### src/rtl/fetch_if.sv
// ---------------------------------------------------------------------------
// Module   : fetch_if
// Brief    : Instruction-memory request bus plus decode-side output bus.
// Revision : 1.0
// ---------------------------------------------------------------------------
`default_nettype none

interface fetch_if #(
    parameter int AW = 32
);
    logic          imem_req;
    logic [AW-1:0] imem_addr;
    logic          imem_gnt;
    logic [31:0]   imem_rdata;
    logic          out_valid;
    logic          out_ready;
    logic [AW-1:0] out_PC;
    logic [AW-1:0] out_PC_4;
    logic [31:0]   out_inst;

    modport master (
        output imem_req, imem_addr,
        input  imem_gnt, imem_rdata,
        output out_valid, out_PC, out_PC_4, out_inst,
        input  out_ready
    );

    modport slave (
        input  imem_req, imem_addr,
        output imem_gnt, imem_rdata,
        input  out_valid, out_PC, out_PC_4, out_inst,
        output out_ready
    );
endinterface

`default_nettype wire

### src/rtl/fetch_unit.sv
// ---------------------------------------------------------------------------
// Module   : fetch_unit
// Brief    : Sequential instruction fetcher with a DEPTH-entry fetch queue.
// Revision : 1.0
// ---------------------------------------------------------------------------
`default_nettype none

module fetch_unit #(
    parameter int AW    = 32,
    parameter int DEPTH = 4,
    parameter int STEP  = 4
) (
    input  wire logic          clk,
    input  wire logic          rst,
    input  wire logic [AW-1:0] PC_START,
    input  wire logic          redirect,
    input  wire logic [AW-1:0] PC_IN,
    fetch_if.master            bus
);
    localparam int PW = $clog2(DEPTH);
    localparam int CW = PW + 1;
    localparam logic [CW-1:0] c_DEPTH_CNT = CW'(DEPTH);
    localparam logic [AW-1:0] c_STEP      = AW'(STEP);

    logic [AW-1:0] r_pc;
    logic [AW-1:0] r_req_pc;
    logic [PW-1:0] r_head;
    logic [PW-1:0] r_tail;
    logic [CW-1:0] r_count;
    logic          r_inflight;
    logic [AW-1:0] r_q_pc   [DEPTH];
    logic [31:0]   r_q_inst [DEPTH];

    logic [CW-1:0] w_occ;
    logic          w_req;
    logic          w_fire;
    logic          w_push;
    logic          w_pop;

    // Outstanding response counts as occupied so the queue can never overflow.
    assign w_occ  = r_count + {{(CW-1){1'b0}}, r_inflight};
    assign w_req  = ~rst & ~redirect & (w_occ < c_DEPTH_CNT);
    assign w_fire = w_req & bus.imem_gnt;
    assign w_push = r_inflight & ~redirect;
    assign w_pop  = (r_count != '0) & bus.out_ready & ~redirect;

    always_ff @(posedge clk) begin
        if (rst) begin
            r_pc       <= PC_START;
            r_count    <= '0;
            r_head     <= '0;
            r_tail     <= '0;
            r_inflight <= 1'b0;
        end else if (redirect) begin
            r_pc       <= PC_IN;
            r_count    <= '0;
            r_head     <= '0;
            r_tail     <= '0;
            r_inflight <= 1'b0;
        end else begin
            if (w_fire) begin
                r_pc <= r_pc + c_STEP;
            end
            r_inflight <= w_fire;
            if (w_push) begin
                r_tail <= r_tail + PW'(1);
            end
            if (w_pop) begin
                r_head <= r_head + PW'(1);
            end
            case ({w_push, w_pop})
                2'b10:   r_count <= r_count + CW'(1);
                2'b01:   r_count <= r_count - CW'(1);
                default: r_count <= r_count;
            endcase
        end
    end

    // Queue storage needs no reset: entries are only visible once counted.
    always_ff @(posedge clk) begin
        if (w_fire) begin
            r_req_pc <= r_pc;
        end
        if (~rst & w_push) begin
            r_q_pc[r_tail]   <= r_req_pc;
            r_q_inst[r_tail] <= bus.imem_rdata;
        end
    end

    assign bus.imem_req  = w_req;
    assign bus.imem_addr = r_pc;
    assign bus.out_valid = (r_count != '0);
    assign bus.out_PC    = r_q_pc[r_head];
    assign bus.out_PC_4  = r_q_pc[r_head] + c_STEP;
    assign bus.out_inst  = r_q_inst[r_head];

endmodule

`default_nettype wire

### src/flat_wrapper.sv
// flat-port wrapper written by rule: the top's interface ports become plain ports
module fetch_unit_flat 
#(
    parameter int AW    = 32,
    parameter int DEPTH = 4,
    parameter int STEP  = 4
)
  (clk, rst, PC_START, redirect, PC_IN, bus_imem_req, bus_imem_addr, bus_imem_gnt, bus_imem_rdata, bus_out_valid, bus_out_PC, bus_out_PC_4, bus_out_inst, bus_out_ready);
  fetch_if #(.AW(AW)) bus_i ();
  input  wire logic clk;
  input  wire logic rst;
  input  wire logic [AW-1:0] PC_START;
  input  wire logic redirect;
  input  wire logic [AW-1:0] PC_IN;
  output wire logic [$bits(bus_i.imem_req)-1:0] bus_imem_req;
  output wire logic [$bits(bus_i.imem_addr)-1:0] bus_imem_addr;
  input wire logic [$bits(bus_i.imem_gnt)-1:0] bus_imem_gnt;
  input wire logic [$bits(bus_i.imem_rdata)-1:0] bus_imem_rdata;
  output wire logic [$bits(bus_i.out_valid)-1:0] bus_out_valid;
  output wire logic [$bits(bus_i.out_PC)-1:0] bus_out_PC;
  output wire logic [$bits(bus_i.out_PC_4)-1:0] bus_out_PC_4;
  output wire logic [$bits(bus_i.out_inst)-1:0] bus_out_inst;
  input wire logic [$bits(bus_i.out_ready)-1:0] bus_out_ready;
  assign bus_imem_req = bus_i.imem_req;
  assign bus_imem_addr = bus_i.imem_addr;
  assign bus_i.imem_gnt = bus_imem_gnt;
  assign bus_i.imem_rdata = bus_imem_rdata;
  assign bus_out_valid = bus_i.out_valid;
  assign bus_out_PC = bus_i.out_PC;
  assign bus_out_PC_4 = bus_i.out_PC_4;
  assign bus_out_inst = bus_i.out_inst;
  assign bus_i.out_ready = bus_out_ready;
  fetch_unit #(.AW(AW), .DEPTH(DEPTH), .STEP(STEP)) u_core (.clk(clk), .rst(rst), .PC_START(PC_START), .redirect(redirect), .PC_IN(PC_IN), .bus(bus_i));
endmodule
### config.mk
export PLATFORM = ihp-sg13g2
export DESIGN_NAME = fetch_unit_flat
export DESIGN_NICKNAME = d
export VERILOG_FILES = /design/src/rtl/fetch_if.sv /design/src/rtl/fetch_unit.sv /design/src/flat_wrapper.sv
export SDC_FILE = /design/constraint.sdc
export NUM_CORES = 1
export LEC_CHECK = 0
export ABC_AREA = 1
export BUFFER_PORTS_ARGS = -buffer_cell sg13g2_buf_2
export CAP_MARGIN = 0
export CORE_UTILIZATION = 53
export CTS_BUF_LIST = sg13g2_buf_8
export DETAILED_ROUTE_END_ITERATION = 8
export PLACE_DENSITY = 0.8
export REMOVE_ABC_BUFFERS = 1
export SLEW_MARGIN = 30
export SYNTH_ARGS = -nofsm -noshare
export SYNTH_HDL_FRONTEND = slang
export SYNTH_SLANG_ARGS = --single-unit
### constraint.sdc
create_clock -name clk -period 3.1 [get_ports clk]
set_input_delay 0.62 -clock clk [delete_from_list [all_inputs] [get_ports clk]]
set_output_delay 0.62 -clock clk [all_outputs]
set_load 0.02 [all_outputs]
Yosys cells after proc, flatten, opt, wreduce, memory -nomap -nowiden. Memories as Yosys holds them, arrays and structs flattened. A register that Yosys moved wholly into a read port is not among the register bits. Cells that the tools add are included. W data, S select, Z words.

Register bits: 72. Latch bits: 0. Bits in writable memories: 256. Memory bits (read-only): 0. Input port bits: 101. Output and inout port bits: 130. Word-level logic and storage cells: 41. Memories kept: 2.

Add/subtract/negate cells: 7. Multipliers: 0. Div/mod/pow operators: 0. Magnitude comparators: 1. Equality and inequality tests: 2. Shifts and indexed selects: 0. Multiplexer cells: 10. Bitwise operators: 9. Reductions and logical operators: 4.

Memory list: u_core.r_q_inst (words 4, width 32, rd ports 1, clocked after Yosys merged registers in 1, write ports 1, RTL line fetch_unit.sv:32) `logic [31:0] r_q_inst [DEPTH];`; u_core.r_q_pc (words 4, width 32, rd ports 1, clocked after Yosys merged registers in 1, write ports 1, RTL line fetch_unit.sv:31) `logic [AW-1:0] r_q_pc [DEPTH];`.

Operator list (count): $mux W32 (3); $add A32 B3 Y32 const B (2); $mux W2 (4); $and A1 B1 Y1 (7); $pmux W3 S2 (1); $reduce_bool A3 Y1 (2); $add A2 B1 Y2 const B (2); $add A3 B1 Y3 (1); $add A3 B1 Y3 const B (1); $lt A3 B3 Y1 const B (1); $sub A3 B1 Y3 const B (1); $eq A2 B1 Y1 const B (1); $eq A2 B2 Y1 const B (1); $mux W1 (2); $not A1 Y1 (2); $reduce_bool A2 Y1 (1); $reduce_or A2 Y1 (1).

Longest topological paths before layout. Gate-level depths: netlist of run 1.

Word-level depth: 7. Mapped depth: 20. Depth with buffers taken out: 18.

Worst setup path before layout of run 1. No wires, ideal clock.

Kind: reg2out. From: reg (tool-made name). To: out bus_out_PC_4[30]. Arrival: 2.615 ns. Data required time: 2.480 ns. Path slack: -0.135 ns. Cell stages (with the launch flop): 19. Path buffers: 3. Cells stage by stage: dfrbpq_1 buf_16 buf_16 nand2_2 nand3_1 nand2_2 nor2_2 nand4_1 nor3_2 nand4_1 nor3_2 nand4_1 nor3_2 nand4_1 nor3_2 nand3_1 buf_4 nor3_2 xor2_1.

RTL lines: end: declaration (RTL line flat_wrapper.sv:21) `output wire logic [$bits(bus_i.out_PC_4)-1:0] bus_out_PC_4;`.

==> metrics.txt, run 1 <==
# clock sinks=330; grt Metal3 use=between 10% and 20%; top post-synthesis cells by area=dfrbpq_1 56%, nand2_1 13%, o21ai_1 10%; Max Root-Sink Buffers=3; IO Port Bufs=230; io pins=between 200 and 250; pin count of the biggest net entering global routing=9; cell family contributing the most delay on the critical path=simple AND/OR/NAND/NOR gates; initial antenna violation count=0; Mapped Avg Cell Area=15.57 um2; Via density=around 5.6; core area=around 53,000 um2; fin. max-slew vios=0; Simple-Gate Fraction of Synth Area=around 17%; worst setup margin=-248.2 ps; Final Hold Vio Count=0; compound-gate portion of the synthesized area=~18%; first-pass GRT wire length=approximately 92 mm; worst hold path class=register to register; slowest cell on the critical path=dfrbpq_2; Iter 0 DRT Violations=a little over 1,000; Final #Nets=~2,600; vias in the first global route=around 14,000; xor and xnor area share after synthesis=0.8114%; share of layout cells above drive strength 1=about 14%; clock slew at reported path FFs=40 ps; via total after detailed routing=14,380; Worst Path Max Fanout=4; Starting Density=between 50% and 60%; clock root buffer=buf_8; RSZ-0062 raised after global routing=yes; count leader, synth=nand2_1; Die H=approximately 270 um; Buffers & Inverters on Critical Path=4; WP depth=19; area fraction of the dominant cell type after synthesis=56.48%; # DRC=0; crit start category=register; fin crit period=approximately 3300 ps; ys flop type=dfrbpq_1; DIE WIDTH=roughly 270 um; GPL Wtd Cong=~0.57; Mapped Cells=around 1,800; maximum VDD drop=0.007466 V; worst-margin pin slew=approximately 750 ps; GRT overflow=0; Cell Rows=61; PnR Total Power=about 10 mW; Netlist Area Pre-Place=roughly 29,000 um2; CP cell instances=buf_8 > buf_8 > nand2_2 > nand2_2 > nor2b_2 > a21oi_2 > nand4_1 > nor3_2 > nand4_1 > nor3_2 > nand4_1 > nor3_2 > nand4_1 > nor3_2 > nand3_1 > buf_4 > nor3_2 > xor2_1 > buf_2; most common cell type on the critical path=nor3_2; maxcap violations=0; GR Util Metal4=less than 1%; Layout area overhead=23.23%; failing checks=setup timing; Worst Path Arrival=between 2000 and 3000 ps; final cell count without fillers=~2,600; CP peak stage delay=250 ps; Yosys top cell by area=dfrbpq_1; pins over their fanout limit=0; H-tree depth=3; crit end category=output port; largest family of logic cells by synthesized area=compound AO/OA/AOI/OAI gates; CTS buffer count=51; Worst Reg-to-Reg Cells=25; Well Taps=0; DR pass1 iterations=5; cts hold-fix bufs=0; static leakage=between 1000 and 1500 nW; GR Util All Layers=10.48%; most instantiated cells after synthesis=498 x nand2_1, 330 x dfrbpq_1, 319 x o21ai_1; critical path class=register to output port; Post-Route Skew=11.39 ps; full die area=71,500 um2; PwrDens=between 200 and 300 nW/um2; Fmax=roughly 0.3 GHz; worst path required time=between 2000 and 2500 ps; R2R Path Start=u_core.bus.imem_addr[2]; Clk Latency, worst-skew pair=just under 300 ps; R2R Path End=u_core.bus.imem_addr[23]; Final Cycle Share=108.0%; Setup Viol. Count Final=9; FF+latch count, synth=330; Metal2 usage=a little over a quarter; post-route ant nets=0; GR peak layer=Metal2; crit path capture=bus_out_PC_4[30]; wire length per cell=23.25 um; placed insts=between 2,000 and 2,500; drt total wl=between 50 and 60 mm; CTS tree=done; mux cell area share after synthesis=0%; status=finished, violations left; post-synthesis sequential area ratio=a little under three fifths; R2R Setup Slk=170 ps; Slew headroom=a little over two thirds; Antenna Cells=0; Synth Warn #=1; dpl hpwl=~46 mm; post-synthesis cell type count=26
worst min-delay path by stage:
stage,cells past startpoint,endpoint,start,slack [ps]
2_1_floorplan,2,u_core.r_q_pc[2][10],u_core.r_q_pc[2][10],270
3_3_place_gp,2,u_core.r_q_inst[2][20],u_core.r_q_inst[2][20],280
3_5_place_dp,2,u_core.r_q_pc[2][31],u_core.r_q_pc[2][31],280
4_1_cts,2,u_core.r_q_pc[2][31],u_core.r_q_pc[2][31],290
5_1_grt,2,u_core.r_req_pc[8],u_core.r_req_pc[8],300
6_report,2,u_core.r_req_pc[27],u_core.r_req_pc[27],290
flip-flops by register name, indices dropped and copies added, names as in the netlist, named ones only:
signal / flops
u_core.r_q_inst: 128
u_core.r_tail: 2
u_core.r_head: 2
u_core.r_req_pc: 32
u_core.r_q_pc: 128
u_core.r_count: 3
u_core.bus.imem_addr: 32
u_core.r_inflight: 1
stage by stage:
step / setup WS [ps] / instance area, um2 / util (%) / TNS [ps] / hold slack (ps)
4_1_cts: -353.3 / 35040 / 65.54 / -2564 / 291.0
6_report: -248.2 / 35270 / 65.98 / -1456 / 287.9
3_5_place_dp: -153.3 / 33440 / 62.56 / -562.1 / 280.9
5_1_grt: -517.4 / 35270 / 65.98 / -4074 / 297.7
2_1_floorplan: -1729 / 29880 / - / -487630 / 267.9
3_3_place_gp: -42.70 / 33440 / 62.56 / -88.15 / 277.1
cells by family (layout without fill, tap and decap cells):
family                    after synthesis  in the layout
AOI/OAI and AO/OA                     539            539
other                                   1            330
and+or+nand+nor                       640            640
buffers and inverters                 312            695
xor gates and xnor gates               16             16
DFF                                   330            330
cell type report:
| type | count | area [um2] |
|---|---|---|
| multi-input cells | 1195 | 10370 |
| clock buffers | 57 | 1344 |
| inverters | 180 | 1011 |
| clock inverters | 1 | 18.14 |
| fillers | 2689 | 18190 |
| flip-flops and latches | 330 | 16170 |
| repair buffers | 457 | 3964 |
| tie cells | 330 | 2395 |
placed cells by master (no fill, tap or decap), drive strengths merged:
cell    count
nor2b       3
nand2b      1
nand4       8
xnor2      14
tiehi     330
dfrbpq    330
inv       181
o21ai     319
nor2       44
a21o        1
nor3       16
nand3      65
a21oi     123
xor2        2
a22oi      71
buf       514
a221oi     25
nand2     503
report_power, final:
| part | switching (mW) | total, mW | internal (mW) |
|---|---|---|---|
| sequential | 0.131 | 6.33 | 6.20 |
| clock | 1.07 | 2.43 | 1.36 |
| combinational | 0.849 | 1.31 | 0.458 |
layer usage:
layer / routed length (um) / up-vias
Metal4: 2525 / 2
Metal5: 10 / -
Metal2: 31120 / 6487
Metal3: 25640 / 443
Metal1: - / 7452
tightest hold or removal path, delay by kind of cell (launching register included):
family           cells  cell delay, ps
AND/OR/NAND/NOR      1              40
flip-flops           1             180
AO/OA/AOI/OAI        1              40
timing repair:
item                       CTS  global route
pin swaps                   15            20
setup endpoints to repair   27            32
setup buffers               16            24
resized for setup           27            18
cloned                       0             0
Power figures use the tool's default switching activity.
==> run 2: changes to the inputs <==
--- a/config.mk
+++ b/config.mk
@@ -13,6 +13,7 @@
 export DETAILED_ROUTE_END_ITERATION = 8
 export PLACE_DENSITY = 0.8
 export REMOVE_ABC_BUFFERS = 1
+export SETUP_SLACK_MARGIN = 0.15
 export SLEW_MARGIN = 30
 export SYNTH_ARGS = -nofsm -noshare
 export SYNTH_HDL_FRONTEND = slang
==> run 2 against run 1 <==
  * The run still ends with setup timing unresolved
  * Flip-flop and latch count did not move
  * Hold slack hardly changed
  * Total power up 0.14%
  * Core utilization rose by 0.37 points
  * Sequential share of layout area shrank 0.26 points
  * Die area is the same
  * Critical path depth up 5
  * Clock power is essentially flat
  * Worst setup slack got worse by 100 ps
  * Non-clock buffer count up 11
  * Clock skew is 1.0 ps lower
  * Global-route usage about the same
  * Critical path type unchanged
  * Critical endpoint is now bus_out_PC_4[23]
  * Largest cell class unchanged
  * Largest power group unchanged
  * Highest routed layer unchanged
==> metrics.txt, run 2 (same netlist as run 1, synthesis figures left out) <==
worst-margin pin slew=roughly 730 ps; crit end category=output port; wire length per cell=around 23 um; # clock sinks=330; commonest cells after routing, fill and taps aside=491 x nand2_1, 330 x tiehi, 328 x dfrbpq_1; crit start category=register; final core utilization=between 60% and 70%; R2R Path Start=u_core.bus.imem_addr[2]; clock slew at reported path FFs=roughly 40 ps; Top Registers=u_core.r_q_inst (128), u_core.r_q_pc (128); Clk Latency, worst-skew pair=between 200 and 300 ps; first-pass GRT wire length=92.24 mm; Final #Nets=around 2,700; Cell Rows=61; status=finished, violations left; Post-Route Skew=between 10 and 15 ps; DIE WIDTH=between 200 and 300 um; GR Util All Layers=a little over a tenth; Max Root-Sink Buffers=3; Starting Density=between 50 and 60%; IO Port Bufs=between 200 and 250; GRT overflow=0; slowest cell on the critical path=dfrbpq_2; post-route ant nets=0; RSZ-0062 raised after global routing=yes; worst path required time=about 2500 ps; fin crit period=around 3500 ps; Worst Reg-to-Reg Cells=25; CP cell instances=buf_8 > buf_8 > nand2_2 > nand2_2 > nor2b_2 > a21oi_2 > nand4_1 > nor3_2 > nand4_1 > nor3_2 > nand4_1 > nor3_2 > nand4_1 > buf_1 > buf_2 > buf_2 > buf_1 > buf_1 > buf_2 > buf_8 > inv_4 > a21oi_2 > nor2_2 > buf_8; dpl hpwl=around 46 mm; Multi-input gate area=10,390 um2; Via density=5.687; pin count of the biggest net entering global routing=9; worst hold path class=register to register; DR pass1 iterations=5; cell family contributing the most delay on the critical path=simple AND/OR/NAND/NOR gates; Buffers & Inverters on Critical Path=11; Die H=about 270 um; Well Taps=0; R2R Path End=u_core.bus.imem_addr[23]; R2R Setup Slk=between 200 and 250 ps; worst setup margin=-350.3 ps; initial antenna violation count=0; static leakage=1309 nW; pins over their fanout limit=0; worst min-delay path startpoint=u_core.r_req_pc[27]; share of layout cells above drive strength 1=roughly 15%; Iter 0 DRT Violations=approximately 1,100; clock root buffer=buf_8; failing checks=setup timing; final cell count without fillers=between 2,000 and 3,000; maxcap violations=0; Final Cycle Share=111.3%; maximum VDD drop=about 0.0075 V; PwrDens=284.1 nW/um2; via total after detailed routing=between 10,000 and 15,000; vias in the first global route=14,300; io pins=231; cts hold-fix bufs=0; number of fill cells=around 2,700; Worst Path Arrival=roughly 2800 ps; drt total wl=around 60 mm; H-tree depth=3; commonest non-fill, non-tap cell in the layout=nand2_1; Antenna Cells=0; Layout area overhead=23.92%; critical path class=register to output port; CTS buffer count=51; Final Hold Vio Count=0; Worst Path Max Fanout=4; hold path cells=2; full die area=71,500 um2; hold worst-path end=u_core.r_req_pc[27]; Cell Area, Placed=33,440 um2; GPL Wtd Cong=between 0.5 and 0.6; placed insts=roughly 2,500; core area=between 50,000 and 60,000 um2; # DRC=0; Slew headroom=a little under three quarters; register area=roughly 16,000 um2; post-route cell area=35,470 um2; CTS tree=done; fin. max-slew vios=0; Hold Slack=between 200 and 300 ps; CP peak stage delay=250 ps; Fmax=a little under 0.3 GHz; Setup Viol. Count Final=11; PnR Total Power=slightly above 10 mW
run 2: area by class of cell:
class | count | share of cell area, %
inverter | 180 | 2.859
clock buffer | 57 | 3.790
sequential | 330 | 45.59
multi-input combinational | 1195 | 29.30
clock inverter | 1 | 0.05115
tie | 330 | 6.752
timing repair buffer | 468 | 11.66
run 2: stage by stage:
| stage | TNS [ps] | setup WS, ps |
|---|---|---|
| 3_5_place_dp | -562.1 | -153.3 |
| 6_report | -2688 | -350.3 |
| 4_1_cts | -2743 | -353.3 |
| 3_3_place_gp | -88.15 | -42.70 |
| 5_1_grt | -5078 | -537.5 |
| 2_1_floorplan | -487630 | -1729 |
run 2: how the worst max path moves through the flow:
stage                        to  startpoint  depth (start not counted)  slack, ps
3_5_place_dp   bus_out_PC_4[30]    register                         18       -150
3_3_place_gp   bus_out_PC_4[31]    register                         20        -40
4_1_cts        bus_out_PC_4[30]    register                         19       -350
5_1_grt        bus_out_PC_4[23]    register                         23       -540
2_1_floorplan  bus_out_PC_4[30]    register                         16      -1730
6_report       bus_out_PC_4[23]    register                         24       -350
run 2: tightest hold or removal path, cell delays in order, from the launching register on:
cell and delay, ps:
dfrbpq_1 180, nand2_1 40, o21ai_1 40
run 2: power by group:
part | switching, mW | total, mW | internal (mW)
Clock | 1.07 | 2.43 | 1.36
Sequential | 0.131 | 6.33 | 6.20
Combinational | 0.855 | 1.32 | 0.463
Total | 2.06 | 10.1 | 8.02
run 2: timing repair:
item / CTS / global route
endpoints found under the setup margin: 37 / 39
pin swaps: 15 / 24
resized for setup: 31 / 39
setup buffers: 17 / 27
run 2: routing by layer:
layer	part of all wire, %	global-route usage (%)	vias up	routed length [um]
Metal1	-	-	7474	-
Metal2	52	26.14	6588	31160
Metal3	43	16.56	500	25930
Metal4	4.7	0.2340	2	2833
Metal5	0.032	0	-	19
==> run 3: changes to the inputs <==
--- a/config.mk
+++ b/config.mk
@@ -5,13 +5,13 @@
 export SDC_FILE = /design/constraint.sdc
 export NUM_CORES = 1
 export LEC_CHECK = 0
-export ABC_AREA = 1
+export ABC_AREA = 0
 export BUFFER_PORTS_ARGS = -buffer_cell sg13g2_buf_2
 export CAP_MARGIN = 0
 export CORE_UTILIZATION = 53
 export CTS_BUF_LIST = sg13g2_buf_8
 export DETAILED_ROUTE_END_ITERATION = 8
-export PLACE_DENSITY = 0.8
+export PLACE_DENSITY_LB_ADDON = 0.08
 export REMOVE_ABC_BUFFERS = 1
 export SETUP_SLACK_MARGIN = 0.15
 export SLEW_MARGIN = 30
==> run 3 against run 2 <==
  * The run now ends clean
  * Clock skew about the same
  * Cell count shrank 31%
  * Flip-flop and latch count is the same
  * First-iteration DRC count is 59% lower
  * Global-route usage fell by 0.70 points
  * Register-to-register slack improved by 1000 ps
  * Critical endpoint is now bus_out_PC_4[15]
  * Largest cell class unchanged
==> metrics.txt, run 3 <==
commonest cells after routing, fill and taps aside=330 x tiehi, 328 x dfrbpq_1, 279 x mux2_1; worst-margin pin slew=between 600 and 700 ps; full die area=70,350 um2; via total after detailed routing=around 10,000; cell family contributing the most delay on the critical path=simple AND/OR/NAND/NOR gates; Comb pwr share=between 10% and 20%; R2R Path Start=u_core.bus.imem_addr[2]; number of fill cells=approximately 2,400; GRT overflow=0; Slew headroom=around three quarters; commonest non-fill, non-tap cell in the layout=tiehi; slowest cell on the critical path=mux4_1; io pins=231; grt Metal3 use=around 17%; maximum VDD drop=between 0.003 and 0.004 V; clock slew at reported path FFs=30 ps; FF+latch count, synth=330; GR Util All Layers=9.783%; CTS tree=done; switch share=a little under a fifth; Mapped Cells=1,124; Max Root-Sink Buffers=3; final core utilization=roughly two thirds; switching pwr=approximately 1.9 mW; fin. max-slew vios=0; static leakage=1350 nW; GR peak layer=Metal2; placed insts=approximately 1,700; post-synthesis sequential area ratio=a little under three fifths; core area=roughly 52,000 um2; Cell Area, Placed=roughly 33,000 um2; crit end category=output port; worst hold path class=register to register; Top Registers=u_core.r_q_inst (128), u_core.r_q_pc (128); wire length per cell=~30 um; Setup Viol. Count Final=0; post-route ant nets=0; pin count of the biggest net entering global routing=9; fin crit period=about 2800 ps; final cell count without fillers=approximately 1,800; maxcap violations=0; pins over their fanout limit=0; share of layout cells above drive strength 1=between 10% and 20%; clock root buffer=buf_8; Post-Route Skew=about 10 ps; Well Taps=0; H-tree depth=3; ys flop type=dfrbpq_1; # clock sinks=330; dpl hpwl=41.89 mm; Mapped Avg Cell Area=between 20 and 25 um2; Cell Rows=60; Via density=between 5 and 6; CP peak stage delay=~310 ps; GR Util Metal4=0%; status=complete, no violations; count leader, synth=dfrbpq_1; Worst Path Max Fanout=7; RSZ-0062 raised after global routing=no; CP cell instances=mux4_1 > nand4_1 > buf_1 > nor4_2 > buf_2 > and3_1 > and3_1 > xor2_1 > buf_2; Iter 0 DRT Violations=around 450; Starting Density=a little over half; part of the power in the clock network=24.0%; Final Hold Vio Count=0; drt total wl=53.04 mm; power share of the sequential group=63.7%; # DRC=0; worst min-delay path startpoint=u_core.r_q_pc[3][13]; critical path class=register to output port; DR pass1 iterations=4; Netlist Area Pre-Place=between 20,000 and 30,000 um2; Final Cycle Share=just under 90%; PwrDens=between 200 and 300 nW/um2; Layout area overhead=20.75%; vias in the first global route=about 11,000; Synth Warn #=1; GPL Wtd Cong=0.5878; DIE WIDTH=around 270 um; Worst Path Arrival=about 2100 ps; Fmax=~0.36 GHz; Clk Latency, worst-skew pair=around 300 ps; top post-synthesis cells by area=dfrbpq_1 58%, mux2_1 18%, mux4_1 8.7%; internal power=between 8 and 9 mW; worst path required time=about 2500 ps; crit start category=register; first-pass GRT wire length=80.56 mm; area fraction of the dominant cell type after synthesis=between 50% and 60%; Die H=about 270 um; most instantiated cells after synthesis=330 x dfrbpq_1, 279 x mux2_1, 67 x buf_1; Antenna Cells=0; initial antenna violation count=0; Yosys top cell by area=dfrbpq_1; CTS buffer count=just over 50; Final #Nets=roughly 1,900; post-synthesis cell type count=36; Buffers & Inverters on Critical Path=3; Metal2 usage=a little under a quarter; IO Port Bufs=230; post-route cell area=about 34,000 um2; cts hold-fix bufs=0
[run 3: cell type report]
class	count	area (um2)	share of cell area, %
Clock buffer	57	1344	3.963
Clock inverter	1	18.14	0.05348
Inverter	20	108.9	0.3209
Multi-Input combinational cell	688	10990	32.38
Sequential cell	330	16170	47.67
Tie cell	330	2395	7.060
Timing Repair Buffer	334	2901	8.552
[run 3: cells by family after synthesis]
family                 share of synthesized area (%)
multiplexers                                   26.70
flip-flops                                     57.55
AND/OR/NAND/NOR                                6.174
AO/OA/AOI/OAI                                  4.207
buffers and inverters                          3.333
XOR/XNOR                                       2.015
other                                        0.02583
[run 3: routing by layer]
layer   share of wire [%]  wire [um]
Metal4                1.3        665
Metal3                 47      25100
Metal5                  0          0
Metal2                 51      27270
[run 3: worst reg2reg max path, stage by stage (launching register included)]
cell and delay [ps]:
dfrbpq_1 270, nand4_1 310, nor3_2 330, nand2_2 190, nor3_2 250, a21oi_1 120, nor4_1 190
[run 3: path summary, 6_finish.rpt]
path                                    to  slack [ps]  cells after the start
hold reg to reg       u_core.r_q_pc[3][13]         290                      2
hold / removal        u_core.r_q_pc[3][13]         290                      2
setup reg to reg  u_core.bus.imem_addr[27]        1280                      6
setup / recovery          bus_out_PC_4[15]         340                      9
[run 3: power groups by stage]
stage	Clock [mW]	Combinational, mW	Sequential (mW)
finish	2.42	1.25	6.42
detailed placement	0	1.25	6.49
CTS	2.45	1.26	6.43
floorplan	0	0.765	6.42
global placement	0	1.24	6.48
global route	2.61	1.35	6.46
[run 3: repair_timing]
action,4_1_cts,5_1_grt
gates resized for setup,6,6
pin swaps,1,0
endpoints found under the setup margin,23,14
setup buffers,1,1
[run 3: stage by stage]
stage                     hold slack [ps]  setup TNS (ps)  setup WS, ps  power, mW
final                               291.2               0         335.7      10.09
after global routing                310.1               0         157.6      10.42
after CTS                           295.1               0         188.2      10.13
after detailed placement            285.9               0         272.0      7.734
after global placement              282.5               0         310.2      7.716
after floorplan                     262.2         -298250         -1574      7.186
